==> src/rtl/sw_in_port_debounce_if.sv <==
// Switch input-port bundle between the MEM stage (master) and the debouncer (slave).
// The master drives the raw switches and the read strobes; the slave returns the ports and flags.
interface sw_in_port_debounce_if;
    logic [9:0]  sw;
    logic        rd_port0;
    logic        rd_port1;
    logic [31:0] in_port0;
    logic [31:0] in_port1;
    logic        chg0;
    logic        chg1;
    logic [9:0]  sw_stable;

    modport master (
        output sw, rd_port0, rd_port1,
        input  in_port0, in_port1, chg0, chg1, sw_stable
    );

    modport slave (
        input  sw, rd_port0, rd_port1,
        output in_port0, in_port1, chg0, chg1, sw_stable
    );
endinterface

==> src/rtl/sw_in_port_debounce.sv <==
// Two-flop synchroniser and per-bit debounce for SW9..SW0, exposed as input ports 0x80/0x84
// with sticky "changed since last read" flags.
module sw_in_port_debounce #(
    parameter int DEBOUNCE_CYCLES = 50000,
    parameter int CNT_W           = 16
) (
    input  logic                  clock,
    input  logic                  reset,
    sw_in_port_debounce_if.slave  bus
);

    localparam logic [CNT_W-1:0] CNT_MAX = CNT_W'(DEBOUNCE_CYCLES - 1);

    logic [9:0]       s1_q, s2_q;
    logic [9:0]       stable_q, stable_d;
    logic [CNT_W-1:0] cnt_q [10];
    logic [CNT_W-1:0] cnt_d [10];
    logic             chg0_q, chg0_d;
    logic             chg1_q, chg1_d;

    always_comb begin
        stable_d = stable_q;
        for (int i = 0; i < 10; i++) begin
            cnt_d[i] = '0;
            if (s2_q[i] != stable_q[i]) begin
                if (cnt_q[i] == CNT_MAX) begin
                    stable_d[i] = s2_q[i];
                end else begin
                    cnt_d[i] = cnt_q[i] + 1'b1;
                end
            end
        end

        // A read strobe clears the flag, but a change landing in the same cycle wins.
        chg0_d = chg0_q;
        if (bus.rd_port0) chg0_d = 1'b0;
        if (stable_d[9:5] != stable_q[9:5]) chg0_d = 1'b1;

        chg1_d = chg1_q;
        if (bus.rd_port1) chg1_d = 1'b0;
        if (stable_d[4:0] != stable_q[4:0]) chg1_d = 1'b1;
    end

    always_ff @(posedge clock or posedge reset) begin
        if (reset) begin
            s1_q     <= '0;
            s2_q     <= '0;
            stable_q <= '0;
            chg0_q   <= 1'b0;
            chg1_q   <= 1'b0;
            for (int i = 0; i < 10; i++) begin
                cnt_q[i] <= '0;
            end
        end else begin
            s1_q     <= bus.sw;
            s2_q     <= s1_q;
            stable_q <= stable_d;
            chg0_q   <= chg0_d;
            chg1_q   <= chg1_d;
            for (int i = 0; i < 10; i++) begin
                cnt_q[i] <= cnt_d[i];
            end
        end
    end

    assign bus.in_port0  = {27'b0, stable_q[9:5]};
    assign bus.in_port1  = {27'b0, stable_q[4:0]};
    assign bus.chg0      = chg0_q;
    assign bus.chg1      = chg1_q;
    assign bus.sw_stable = stable_q;

endmodule

==> src/flat_wrapper.sv <==
// flat-port wrapper written by rule: the top's interface ports become plain ports
module sw_in_port_debounce_flat 
#(
    parameter int DEBOUNCE_CYCLES = 50000,
    parameter int CNT_W           = 16
)
  (clock, reset, bus_sw, bus_rd_port0, bus_rd_port1, bus_in_port0, bus_in_port1, bus_chg0, bus_chg1, bus_sw_stable);
  sw_in_port_debounce_if bus_i ();
  input  logic clock;
  input  logic reset;
  input wire logic [$bits(bus_i.sw)-1:0] bus_sw;
  input wire logic [$bits(bus_i.rd_port0)-1:0] bus_rd_port0;
  input wire logic [$bits(bus_i.rd_port1)-1:0] bus_rd_port1;
  output wire logic [$bits(bus_i.in_port0)-1:0] bus_in_port0;
  output wire logic [$bits(bus_i.in_port1)-1:0] bus_in_port1;
  output wire logic [$bits(bus_i.chg0)-1:0] bus_chg0;
  output wire logic [$bits(bus_i.chg1)-1:0] bus_chg1;
  output wire logic [$bits(bus_i.sw_stable)-1:0] bus_sw_stable;
  assign bus_i.sw = bus_sw;
  assign bus_i.rd_port0 = bus_rd_port0;
  assign bus_i.rd_port1 = bus_rd_port1;
  assign bus_in_port0 = bus_i.in_port0;
  assign bus_in_port1 = bus_i.in_port1;
  assign bus_chg0 = bus_i.chg0;
  assign bus_chg1 = bus_i.chg1;
  assign bus_sw_stable = bus_i.sw_stable;
  sw_in_port_debounce #(.DEBOUNCE_CYCLES(DEBOUNCE_CYCLES), .CNT_W(CNT_W)) u_core (.clock(clock), .reset(reset), .bus(bus_i));
endmodule
==> config.mk <==
export PLATFORM = asap7
export DESIGN_NAME = sw_in_port_debounce_flat
export DESIGN_NICKNAME = d
export VERILOG_FILES = /design/src/rtl/sw_in_port_debounce_if.sv /design/src/rtl/sw_in_port_debounce.sv /design/src/flat_wrapper.sv
export SDC_FILE = /design/constraint.sdc
export NUM_CORES = 1
export LEC_CHECK = 0
export BUFFER_PORTS_ARGS = -buffer_cell BUFx4_ASAP7_75t_R
export CORE_AREA = 1 1 19.6 19.8
export CORNER = BC
export DETAILED_ROUTE_END_ITERATION = 16
export DIE_AREA = 0 0 20.6 20.8
export PLACE_DENSITY_LB_ADDON = 0.2
export SYNTH_ARGS = -nofsm -noshare
export SYNTH_HDL_FRONTEND = slang
export SYNTH_SLANG_ARGS = --single-unit
==> constraint.sdc <==
# times in ps, capacitances in fF
create_clock -name clock -period 500 [get_ports clock]
set_input_delay 25 -clock clock [delete_from_list [all_inputs] [get_ports clock]]
set_output_delay 25 -clock clock [all_outputs]
set_load 1 [all_outputs]
==> out/qor.csv, run 1 <==
stage,metric,value,unit
synthesis,XOR/XNOR Fraction of Synth Area,5.93,%
power_and_ir_drop,Power Dens Cells,5950,nW/um2
setup_path,Worst Setup End Kind,register,
layout,final net count,1159,
timing,Clock Skew,4.69,ps
timing,fin crit period,248,ps
placed_design,I/O Buffers,35,
setup_path,critical path class,register to register,
clocking,CTS tree,done,
layout,Final Cell Area,157,um2
synthesis,top cell type by total area after synthesis,DFFASRHQNx1,
power_and_ir_drop,leakage,69.2,nW
clocking,clock-pin slew on the worst setup and hold paths,14,ps
synthesis,synth warn,1,
placed_design,HPWL Detailed,1410,um
detailed_routing,# DRC,0,
floorplanning,Initial Util,39.3,%
floorplanning,IO Pins,90,
setup_path,CP startpoint kind,register,
layout,layout cell share with drive strength beyond 1,22.1,%
synthesis,ys async rst share,100,%
setup_path,CP cell instances,OR5x2 -> OR5x2 -> OR5x1 -> XOR2x2 -> AND2x4,
synthesis,ys flop type,DFFASRHQNx1,
timing,fmax,4020,MHz
clocking,clk root buf,BUFx4,
global_routing,vias in the first global route,7724,
clocking,H-tree depth,4,
synthesis,post-synth top area share,53.7,%
setup_path,family with the most delay on the worst path,simple AND/OR/NAND/NOR gates,
timing,unrepaired setup endpoints after global routing,false,
floorplanning,FP Rows,69,
synthesis,Syn Inst Count,881,
status,failing checks,hold timing,
clocking,# hold bufs at CTS,41,
floorplanning,Die W,20.6,um
clocking,"Clk Latency, worst-skew pair",65,ps
clocking,clock buffer count from CTS,17,
floorplanning,Std-Cell Core Area,345,um2
setup_path,critical path arrival,298,ps
placed_design,GPL Wtd Cong,0.519,
detailed_routing,drt wl/cell,1.58,um
synthesis,main area contributors after synthesis,"DFFASRHQNx1, AND3x1, NAND2x1, XOR2x2, BUFx2",
timing,post-route setup TNS,0,ps
setup_path,largest stage delay on the critical path,56,ps
timing,WHS,-0.743,ps
global_routing,first-pass GRT wire length,3460,um
detailed_routing,routed vias,8184,
status,run status,"complete, but fails checks",
clocking,Post-CTS Resized,0,
synthesis,Mapped Area,135,um2
clocking,Max Buffers Root-to-Sink,2,
floorplanning,chip height,20.8,um
floorplanning,die area,428,um2
setup_path,critical path's slowest cell,DFFASRHQNx1,
placed_design,Placement Setup Slack,256,ps
synthesis,Adder-Cell Fraction of Synth Area,0,%
layout,Area Growth Syn to Fin,15.8,%
synthesis,register area share after synthesis,53.7,%
detailed_routing,TritonRoute pass-1 iters,4,
hold_path,Worst Hold Class,input pin to async pin,
clocking,Post-CTS Setup Repair Bufs,0,
clocking,Num Clock Sinks,192,
setup_path,Worst path most repeated cell,OR5x2,
setup_path,Crit Path Max Fanout,6,
detailed_routing,via/cell ratio,6.31,
global_routing,pin count of the biggest net entering global routing,87,
setup_path,WP buf/inv,0,
layout,ANT cells,0,
synthesis,post-synthesis cell type count,31,
timing,worst-margin pin slew,187,ps
synthesis,simple-gate portion of the synthesized area,29.4,%
synthesis,largest family of logic cells by synthesized area,simple AND/OR/NAND/NOR gates,
timing,# setup viols final,0,
flow_run,Max-Cap Viols,0,
synthesis,number of synthesized register bits,192,
timing,period utilization,49.7,%
detailed_routing,ANT nets after route,0,
layout,Filler cells,1765,
power_and_ir_drop,Max VDD drop,2700,uV
setup_path,CP required,549,ps
placed_design,Area after DPL,148,um2
synthesis,Compound-Gate Fraction of Synth Area,4.36,%
timing,max_slew headroom,41.6,%
timing,Slew Limit Fails,0,
timing,fin worst setup slack,252,ps
detailed_routing,initial DRC count,212,
global_routing,All-Layer GR Usage,5.95,%
detailed_routing,final WL,2050,um
synthesis,Post-Syn Area per Cell,0.154,um2
timing,Fin. Hold Viols,1,
global_routing,total grt overflow,0,
## power breakdown
part / leakage [nW] / internal (mW) / switching (mW)
Clock: 5.12 / 0.276 / 0.220
Combinational: 44.4 / 0.0277 / 0.0455
Sequential: 19.7 / 0.351 / 0.0126
Total: 69.2 / 0.655 / 0.278
## final cells by class
type | instances | area (um2) | area share, %
Clock inverter | 9 | 0.816 | 0.520
Tie cell | 246 | 10.8 | 6.86
Timing Repair Buffer | 79 | 6.87 | 4.38
Tap cell | 138 | 4.02 | 2.57
Clock buffer | 23 | 4.71 | 3.00
Inverter | 71 | 3.13 | 2.00
Multi-Input combinational cell | 538 | 53.8 | 34.3
Sequential cell | 192 | 72.8 | 46.4
## cell families (layout without fill, tap and decap cells)
kind of cell / after synthesis / after routing
buffers and inverters: 149 / 182
flip-flops: 192 / 192
other: 2 / 246
AND/OR/NAND/NOR: 437 / 437
AO/OA/AOI/OAI: 51 / 51
XOR/XNOR: 50 / 50
## layer usage
| metal | routed length (um) | part of all wire (%) | GRT usage, % |
|---|---|---|---|
| M2 | 860 | 42 | 13.7 |
| M3 | 1020 | 50 | 11.9 |
| M4 | 103 | 5.0 | 1.96 |
| M5 | 67 | 3.3 | 1.74 |
| M6 | 0 | 0 | 0 |
| M7 | 0 | 0 | 0 |
## tightest hold or removal path, stage by stage
cell and delay (ps):
BUFx2 10, BUFx4 18, INVx3 39
## Yosys cell counts, types with 2 or more instances
library cell	n
XNOR2x2	5
AOI21x1	2
AND4x1	11
OAI21x1	33
OAI22x1	2
OR5x1	17
INVx1	71
AO22x1	3
OR5x2	2
OR4x1	44
BUFx2	77
NOR2x1	12
OR3x1	52
NAND2x1	97
OA21x2	10
DFFASRHQNx1	192
OR2x2	29
XOR2x2	44
AND3x1	119
AND2x2	48
## flip-flops by register name, summed over array words and instances, names as in the netlist
name,cells
u_core.cnt_q,160
u_core.bus.sw_stable,10
u_core.s1_q,10
u_core.s2_q,10
u_core.bus.chg0,1
u_core.bus.chg1,1
## worst paths after layout
path / from / end / slack (ps) / depth (start not counted)
setup reg to reg: u_core.cnt_q[112] / u_core.cnt_q[127] / 252 / 5
hold / removal: reset / u_core.cnt_q[134] / -0.7 / 3
min in group clock: bus_rd_port0 / u_core.bus.chg0 / 9 / 4
max in group asynchronous: reset / u_core.cnt_q[62] / 379 / 4
hold reg to reg: u_core.s1_q[4] / u_core.s2_q[4] / 28 / 1
setup / recovery: u_core.cnt_q[112] / u_core.cnt_q[127] / 252 / 5
## cells in the final DEF (no fill, tap or decap), drive strengths merged, types with 2 or more instances in the layout
master and n:
AND2 49, AND3 120, AND4 11, AO22 3, AOI21 2, BUF 102
DFFASRHQN 192, INV 80, NAND2 97, NOR2 12, OA21 10, OAI21 33
OAI22 2, OR2 29, OR3 54, OR4 45, OR5 19, TIEHI 192
TIELO 54, XNOR2 6, XOR2 44
## metrics by stage
step                hold WS [ps]  std cells  total power, mW  util [%]
finish                    -0.743       1296            0.934      45.5
global route                3.14       1296            0.965      45.5
CTS                        0.334       1295            0.944      45.4
detailed placement          31.3       1222            0.438      43.0
global placement            30.9       1222            0.438      43.0
floorplan                   15.0       1125            0.439         -
(Power assumes the default switching activity.)
==> run 2, diff against run 1 <==
- ABC_AREA: unset -> 1
- CORE_AREA: 1 1 19.6 19.8 -> 1 1 20.9 21.1
- DIE_AREA: 0 0 20.6 20.8 -> 0 0 21.9 22.1
- clock period: 500 -> 260 ps (I/O delays scaled with it)
==> run 2 against run 1 <==
Net effect: the run now ends clean; flip-flop and latch count stayed put; setup slack got worse by 190 ps; synthesized cell count is 29% higher; clock power increased by 91%; worst hold slack improved by 8.3 ps; final cell count rose by 23%; largest power group unchanged.
==> out/qor.csv, run 2 <==
stage,metric,value,unit,change
detailed_routing,initial DRC count,195,,-8.0%
layout,Reg with most FFs,u_core.cnt_q,,
synthesis,Compound-Gate Fraction of Synth Area,8.72,%,+4.4 points
clocking,clk root buf,BUFx4,,
setup_path,CP required,309,ps,-240 ps
timing,fin worst setup slack,59.4,ps,-192 ps
synthesis,ys async rst share,100,%,unchanged
layout,Final Cell Area,180,um2,+15%
timing,period utilization,77.2,%,+27 points
detailed_routing,via/cell ratio,5.98,,-5.4%
power_and_ir_drop,Max VDD drop,3820,uV,+42%
detailed_routing,WL M3,1190,um,+17%
synthesis,register area share after synthesis,46.6,%,-7.1 points
synthesis,Mapped Area,156,um2,+15%
timing,Slew Limit Fails,0,,unchanged
setup_path,critical path arrival,250,ps,-48 ps
synthesis,synth cell count leaders,"DFFASRHQNx1, NAND2x1, INVx1",,
power_and_ir_drop,leakage,81.3,nW,+18%
clocking,H-tree depth,4,,unchanged
layout,final net count,1442,,+24%
synthesis,ys flop type,DFFASRHQNx1,,
floorplanning,FP Rows,74,,+7.2%
clocking,"Clk Latency, worst-skew pair",68,ps,+3 ps
placed_design,GPL Wtd Cong,0.541,,+4.2%
detailed_routing,final WL,2430,um,+19%
synthesis,largest family of logic cells by synthesized area,simple AND/OR/NAND/NOR gates,,
status,run status,finished clean,,
floorplanning,die area,484,um2,+13%
clocking,Post-CTS Setup Repair Bufs,0,,unchanged
floorplanning,Initial Util,39.3,%,+0.068 points
detailed_routing,ANT nets after route,0,,unchanged
floorplanning,IO Pins,90,,unchanged
floorplanning,Std-Cell Core Area,397,um2,+15%
placed_design,Area after DPL,170,um2,+15%
layout,layout cell share with drive strength beyond 1,19.7,%,-2.4 points
detailed_routing,wl on M2,1040,um,+21%
global_routing,pin count of the biggest net entering global routing,63,,-28%
placed_design,Placement Setup Slack,66.1,ps,-190 ps
synthesis,main area contributors after synthesis,"DFFASRHQNx1, NAND2x1, NOR2x1, AND3x1, INVx1",,
setup_path,critical path class,register to register,,
detailed_routing,routed vias,9490,,+16%
synthesis,simple-gate portion of the synthesized area,34.6,%,+5.2 points
timing,max_slew headroom,61.5,%,+20 points
synthesis,Syn Inst Count,1136,,+29%
synthesis,synth warn,1,,unchanged
timing,fmax,4980,MHz,+24%
timing,Fin. Hold Viols,0,,-1
global_routing,total grt overflow,0,,unchanged
floorplanning,Die W,21.9,um,+6.3%
timing,# setup viols final,0,,unchanged
layout,ANT cells,0,,unchanged
synthesis,post-synthesis cell type count,33,,+6.5%
global_routing,first-pass GRT wire length,4170,um,+21%
timing,worst-margin pin slew,123,ps,-63.7 ps
layout,most frequent cells in the layout,"DFFASRHQNx1, TIEHIx1, NAND2x1",,
layout,"Core Util, Final",45.3,%,-0.18 points
power_and_ir_drop,Power Dens Cells,9990,nW/um2,+68%
setup_path,CP startpoint kind,register,,
timing,post-route setup TNS,0,ps,unchanged
layout,max reg flops,160,,unchanged
detailed_routing,routed wl M4,127,um,+23%
clocking,Num Clock Sinks,192,,unchanged
synthesis,XOR/XNOR Fraction of Synth Area,1.96,%,-4.0 points
timing,unrepaired setup endpoints after global routing,false,,
placed_design,I/O Buffers,35,,unchanged
timing,Clock Skew,6.91,ps,+2.22 ps
clocking,Max Buffers Root-to-Sink,2,,unchanged
clocking,clock-pin slew on the worst setup and hold paths,15,ps,about the same
global_routing,All-Layer GR Usage,6.56,%,+0.61 points
setup_path,Worst Setup End Kind,register,,
synthesis,post-synth top area share,46.6,%,-7.1 points
detailed_routing,# DRC,0,,unchanged
floorplanning,chip height,22.1,um,+6.3%
global_routing,vias in the first global route,9104,,+18%
synthesis,top-count cell post-synth,DFFASRHQNx1,,
timing,fin crit period,201,ps,-47.8 ps
clocking,CTS tree,done,,
placed_design,HPWL Detailed,1730,um,+23%
synthesis,top cell type by total area after synthesis,DFFASRHQNx1,,
flow_run,Max-Cap Viols,0,,unchanged
detailed_routing,TritonRoute pass-1 iters,4,,unchanged
synthesis,number of synthesized register bits,192,,unchanged
layout,Area Growth Syn to Fin,15.2,%,
hold_path,Worst Hold Class,input pin to register,,
synthesis,Post-Syn Area per Cell,0.137,um2,-11%
clocking,clock buffer count from CTS,17,,unchanged
setup_path,Crit Path Max Fanout,9,,+3
timing,WHS,7.59,ps,+8.34 ps
synthesis,Adder-Cell Fraction of Synth Area,0,%,unchanged
detailed_routing,drt wl/cell,1.53,um,-3.2%
## run 2: changes by cell type after synthesis, moves of 15 or more
| cell | delta |
|---|---|
| AO21x1 | +32 |
| NAND2x1 | +68 |
| NAND3x1 | +21 |
| OR5x1 | -15 |
| OR3x1 | -50 |
| AND3x1 | -27 |
| XOR2x2 | -28 |
| INVx1 | +90 |
| NOR2x1 | +128 |
| OR4x1 | -31 |
| AOI21x1 | +40 |
## run 2: cell type report
cell class	instances	area, um2
Sequential cell	192	72.8
Fill cell	2078	217
Tap cell	148	4.32
Clock buffer	25	4.90
Multi-Input combinational cell	705	70.7
Clock inverter	6	0.496
Tie cell	246	10.8
Timing Repair Buffer	98	8.33
Inverter	168	7.49
## run 2: metrics by stage
step / total power, mW / std cells
2_1_floorplan: 0.840 / 1380
3_3_place_gp: 0.842 / 1497
3_5_place_dp: 0.843 / 1497
4_1_cts: 1.82 / 1587
5_1_grt: 1.87 / 1588
6_report: 1.80 / 1588
## run 2: timing repair
action	CTS	global route
hold buffers	59	1
resized for setup	0	0
hold endpoints to repair	45	7
## run 2: critical path, stage by stage (launching register included)
cell         delay (ps)
DFFASRHQNx1          53
NOR2x2               16
NAND2x2              17
NOR2x2               15
AND2x4               17
AOI21x1              35
OAI21x1              17
NOR2x1                9
## run 2: kinds of logic after synthesis
| group | Yosys count |
|---|---|
| XOR/XNOR | 19 |
| AND/OR/NAND/NOR | 560 |
| other | 2 |
| flip-flops | 192 |
| AO/OA/AOI/OAI | 126 |
| buffers and inverters | 237 |
## run 2: path summary, 6_finish.rpt
check                                  from           endpoint  slack, ps  cells past startpoint
max                        u_core.cnt_q[32]   u_core.cnt_q[43]         59                      7
min                               bus_sw[3]     u_core.s1_q[3]          8                      6
max reg2reg                u_core.cnt_q[32]   u_core.cnt_q[43]         59                      7
min reg2reg                  u_core.s1_q[3]     u_core.s2_q[3]         31                      1
max in group asynchronous             reset   u_core.cnt_q[44]        199                      6
min in group asynchronous             reset  u_core.cnt_q[129]         11                      6
## run 2: layer usage
layer	vias to the layer above	share of wire, %	track usage [%]
M1	3822	-	-
M3	283	49	12.7
M6	0	0	0
M4	73	5.2	2.53
M7	-	0	0
M5	0	3.0	2.03
M2	5312	43	15.0
## run 2: power breakdown
group	total, mW	leakage [nW]	internal [mW]	switching [mW]
Sequential	0.690	19.7	0.673	0.0165
Clock	0.949	4.98	0.538	0.411
Combinational	0.157	56.6	0.0523	0.105
Total	1.80	81.3	1.26	0.533
==> run 3, diff against run 2 <==
- clock period: 260 -> 190 ps (I/O delays scaled with it)
==> run 3 against run 2 <==
Net effect: wire length is 1.2% higher; clock skew is 1.5 ps lower; first-iteration DRC count is 33% lower; critical path depth stayed put; non-clock buffer count is 65 higher; setup slack worse by 53 ps; sequential power is 36% higher.
==> out/qor.csv, run 3 (synthesized netlist as in run 2, its figures left out) <==
stage,metric,value,unit,change
placed_design,HPWL Detailed,1800,um,+4.0%
setup_path,RR Startpoint,u_core.cnt_q[96],,
clocking,Num Clock Sinks,192,,unchanged
floorplanning,chip height,22.1,um,unchanged
clocking,clk root buf,BUFx4,,
setup_path,CP required,240,ps,-69 ps
setup_path,R2R depth,7,,unchanged
power_and_ir_drop,total power,2.43,mW,+35%
setup_path,critical path arrival,234,ps,-16 ps
global_routing,All-Layer GR Usage,6.53,%,-0.032 points
layout,max reg flops,160,,unchanged
clocking,"Clk Latency, worst-skew pair",68,ps,about the same
power_and_ir_drop,Power Dens Cells,13000,nW/um2,+31%
setup_path,register-to-register setup slack,6,ps,-53 ps
detailed_routing,ANT nets after route,0,,unchanged
detailed_routing,TritonRoute pass-1 iters,4,,unchanged
detailed_routing,final WL,2460,um,+1.2%
clocking,clock buffer count from CTS,17,,unchanged
layout,layout cell share with drive strength beyond 1,23.4,%,+3.7 points
global_routing,total grt overflow,0,,unchanged
setup_path,crit path launch,u_core.cnt_q[96],,
clocking,clock-pin slew on the worst setup and hold paths,14,ps,about the same
layout,ANT cells,0,,unchanged
layout,final net count,1507,,+4.5%
global_routing,pin count of the biggest net entering global routing,35,,-44%
detailed_routing,routed vias,9691,,+2.1%
timing,period utilization,96.7,%,+20 points
layout,most frequent cells in the layout,"DFFASRHQNx1, TIEHIx1, NAND2x1",,
floorplanning,FP Rows,74,,unchanged
setup_path,r2r endpoint,u_core.cnt_q[105],,
detailed_routing,initial DRC count,130,,-33%
layout,Post-Layout Cell Count,1654,,+4.2%
timing,# setup viols final,0,,unchanged
floorplanning,Die W,21.9,um,unchanged
detailed_routing,drt wl/cell,1.49,um,-2.8%
flow_run,Max-Cap Viols,0,,unchanged
status,run status,finished clean,,
timing,unrepaired setup endpoints after global routing,true,,
floorplanning,die area,484,um2,unchanged
timing,worst-margin pin slew,106,ps,-17.1 ps
placed_design,GPL Wtd Cong,0.551,,+1.8%
timing,Slew Limit Fails,0,,unchanged
floorplanning,Initial Util,39.3,%,unchanged
placed_design,Area after DPL,174,um2,+2.5%
layout,"Core Util, Final",46.9,%,+1.6 points
timing,Fin. Hold Viols,0,,unchanged
global_routing,first-pass GRT wire length,4160,um,-0.24%
setup_path,Crit Path Max Fanout,5,,-4
placed_design,Cells after DPL,1544,,+3.1%
setup_path,Worst Setup End Kind,register,,
clocking,Max Buffers Root-to-Sink,2,,unchanged
timing,WHS,7.95,ps,+0.356 ps
clocking,H-tree depth,4,,unchanged
floorplanning,IO Pins,90,,unchanged
global_routing,vias in the first global route,9332,,+2.5%
timing,post-route setup TNS,0,ps,unchanged
placed_design,I/O Buffers,35,,unchanged
detailed_routing,uppermost routed layer,M5,,
layout,Filler cells,2077,,-0.048%
timing,fin crit period,184,ps,-16.9 ps
timing,fmax,5440,MHz,+9.2%
setup_path,CP endpoint,u_core.cnt_q[105],,
hold_path,Worst Hold Class,input pin to register,,
timing,max_slew headroom,66.9,%,+5.3 points
power_and_ir_drop,Max VDD drop,5420,uV,+42%
floorplanning,Std-Cell Core Area,397,um2,unchanged
setup_path,critical path class,register to register,,
timing,Clock Skew,5.42,ps,-1.49 ps
placed_design,Placement Setup Slack,3.29,ps,-62.9 ps
detailed_routing,# DRC,0,,unchanged
detailed_routing,WL M3,1190,um,-0.34%
detailed_routing,via/cell ratio,5.86,,-2.0%
detailed_routing,routed wl M4,127,um,unchanged
clocking,CTS tree,done,,
layout,Area Growth Syn to Fin,19.2,%,
power_and_ir_drop,leakage,88.6,nW,+9.0%
layout,Reg with most FFs,u_core.cnt_q,,
setup_path,CP startpoint kind,register,,
layout,Final Cell Area,186,um2,+3.5%
timing,fin worst setup slack,6.32,ps,-53.1 ps
detailed_routing,wl on M2,1060,um,+2.2%
==> run 3: cell types whose count changed in the layout (fill, tap and decap cells not counted), sizes merged <==
| cell | previous run | this run |
|---|---|---|
| INV | 174 | 177 |
| BUF | 123 | 182 |
| CKINVDC | 0 | 4 |
==> run 3: cell type report <==
class	count	area [um2]	area share, %
timing repair buffer	163	14.0	7.51
tie	246	10.8	5.78
tap	148	4.32	2.32
multi-input combinational	705	70.8	38.0
clock buffer	19	3.78	2.03
sequential	192	72.8	39.1
clock inverter	13	2.20	1.18
inverter	168	7.51	4.03
==> run 3: per-layer routing <==
| metal | vias up | GRT usage (%) |
|---|---|---|
| M7 | - | 0 |
| M6 | 0 | 0 |
| M5 | 0 | 2.39 |
| M4 | 79 | 2.18 |
| M3 | 270 | 12.6 |
| M2 | 5389 | 15.0 |
| M1 | 3953 | - |
==> run 3: critical path, stage by stage, from the launching register on <==
cell	delay, ps
DFFASRHQNx1	47
NOR2x1	14
AND2x2	26
INVx2	14
NOR2x1	15
AOI21x1	22
INVx1	17
AOI21x1	12
==> run 3: power by group <==
group / leakage (nW) / total (mW) / internal [mW] / switching [mW]
registers: 19.7 / 0.941 / 0.920 / 0.0215
logic: 64.2 / 0.237 / 0.0877 / 0.149
clock network: 4.69 / 1.25 / 0.613 / 0.635
total: 88.6 / 2.43 / 1.62 / 0.806
==> run 3: worst min-delay path by stage <==
stage                     slack (ps)  cells after the start       from             end
after detailed placement          16                      1  bus_sw[2]  u_core.s1_q[2]
after global placement            16                      1  bus_sw[2]  u_core.s1_q[2]
final                              8                      6  bus_sw[4]  u_core.s1_q[4]
after global routing               2                      6  bus_sw[4]  u_core.s1_q[4]
after floorplan                 -0.5                      0  bus_sw[0]  u_core.s1_q[0]
after CTS                        0.2                      6  bus_sw[7]  u_core.s1_q[7]
==> run 3: what timing repair did <==
item                                   CTS  global route
endpoints found under the hold margin  157             4
cloned                                   0             0
pin swaps                                1             3
setup buffers                            1             7
setup endpoints to repair                2            13
hold buffers                            66             4
resized for setup                        0             2
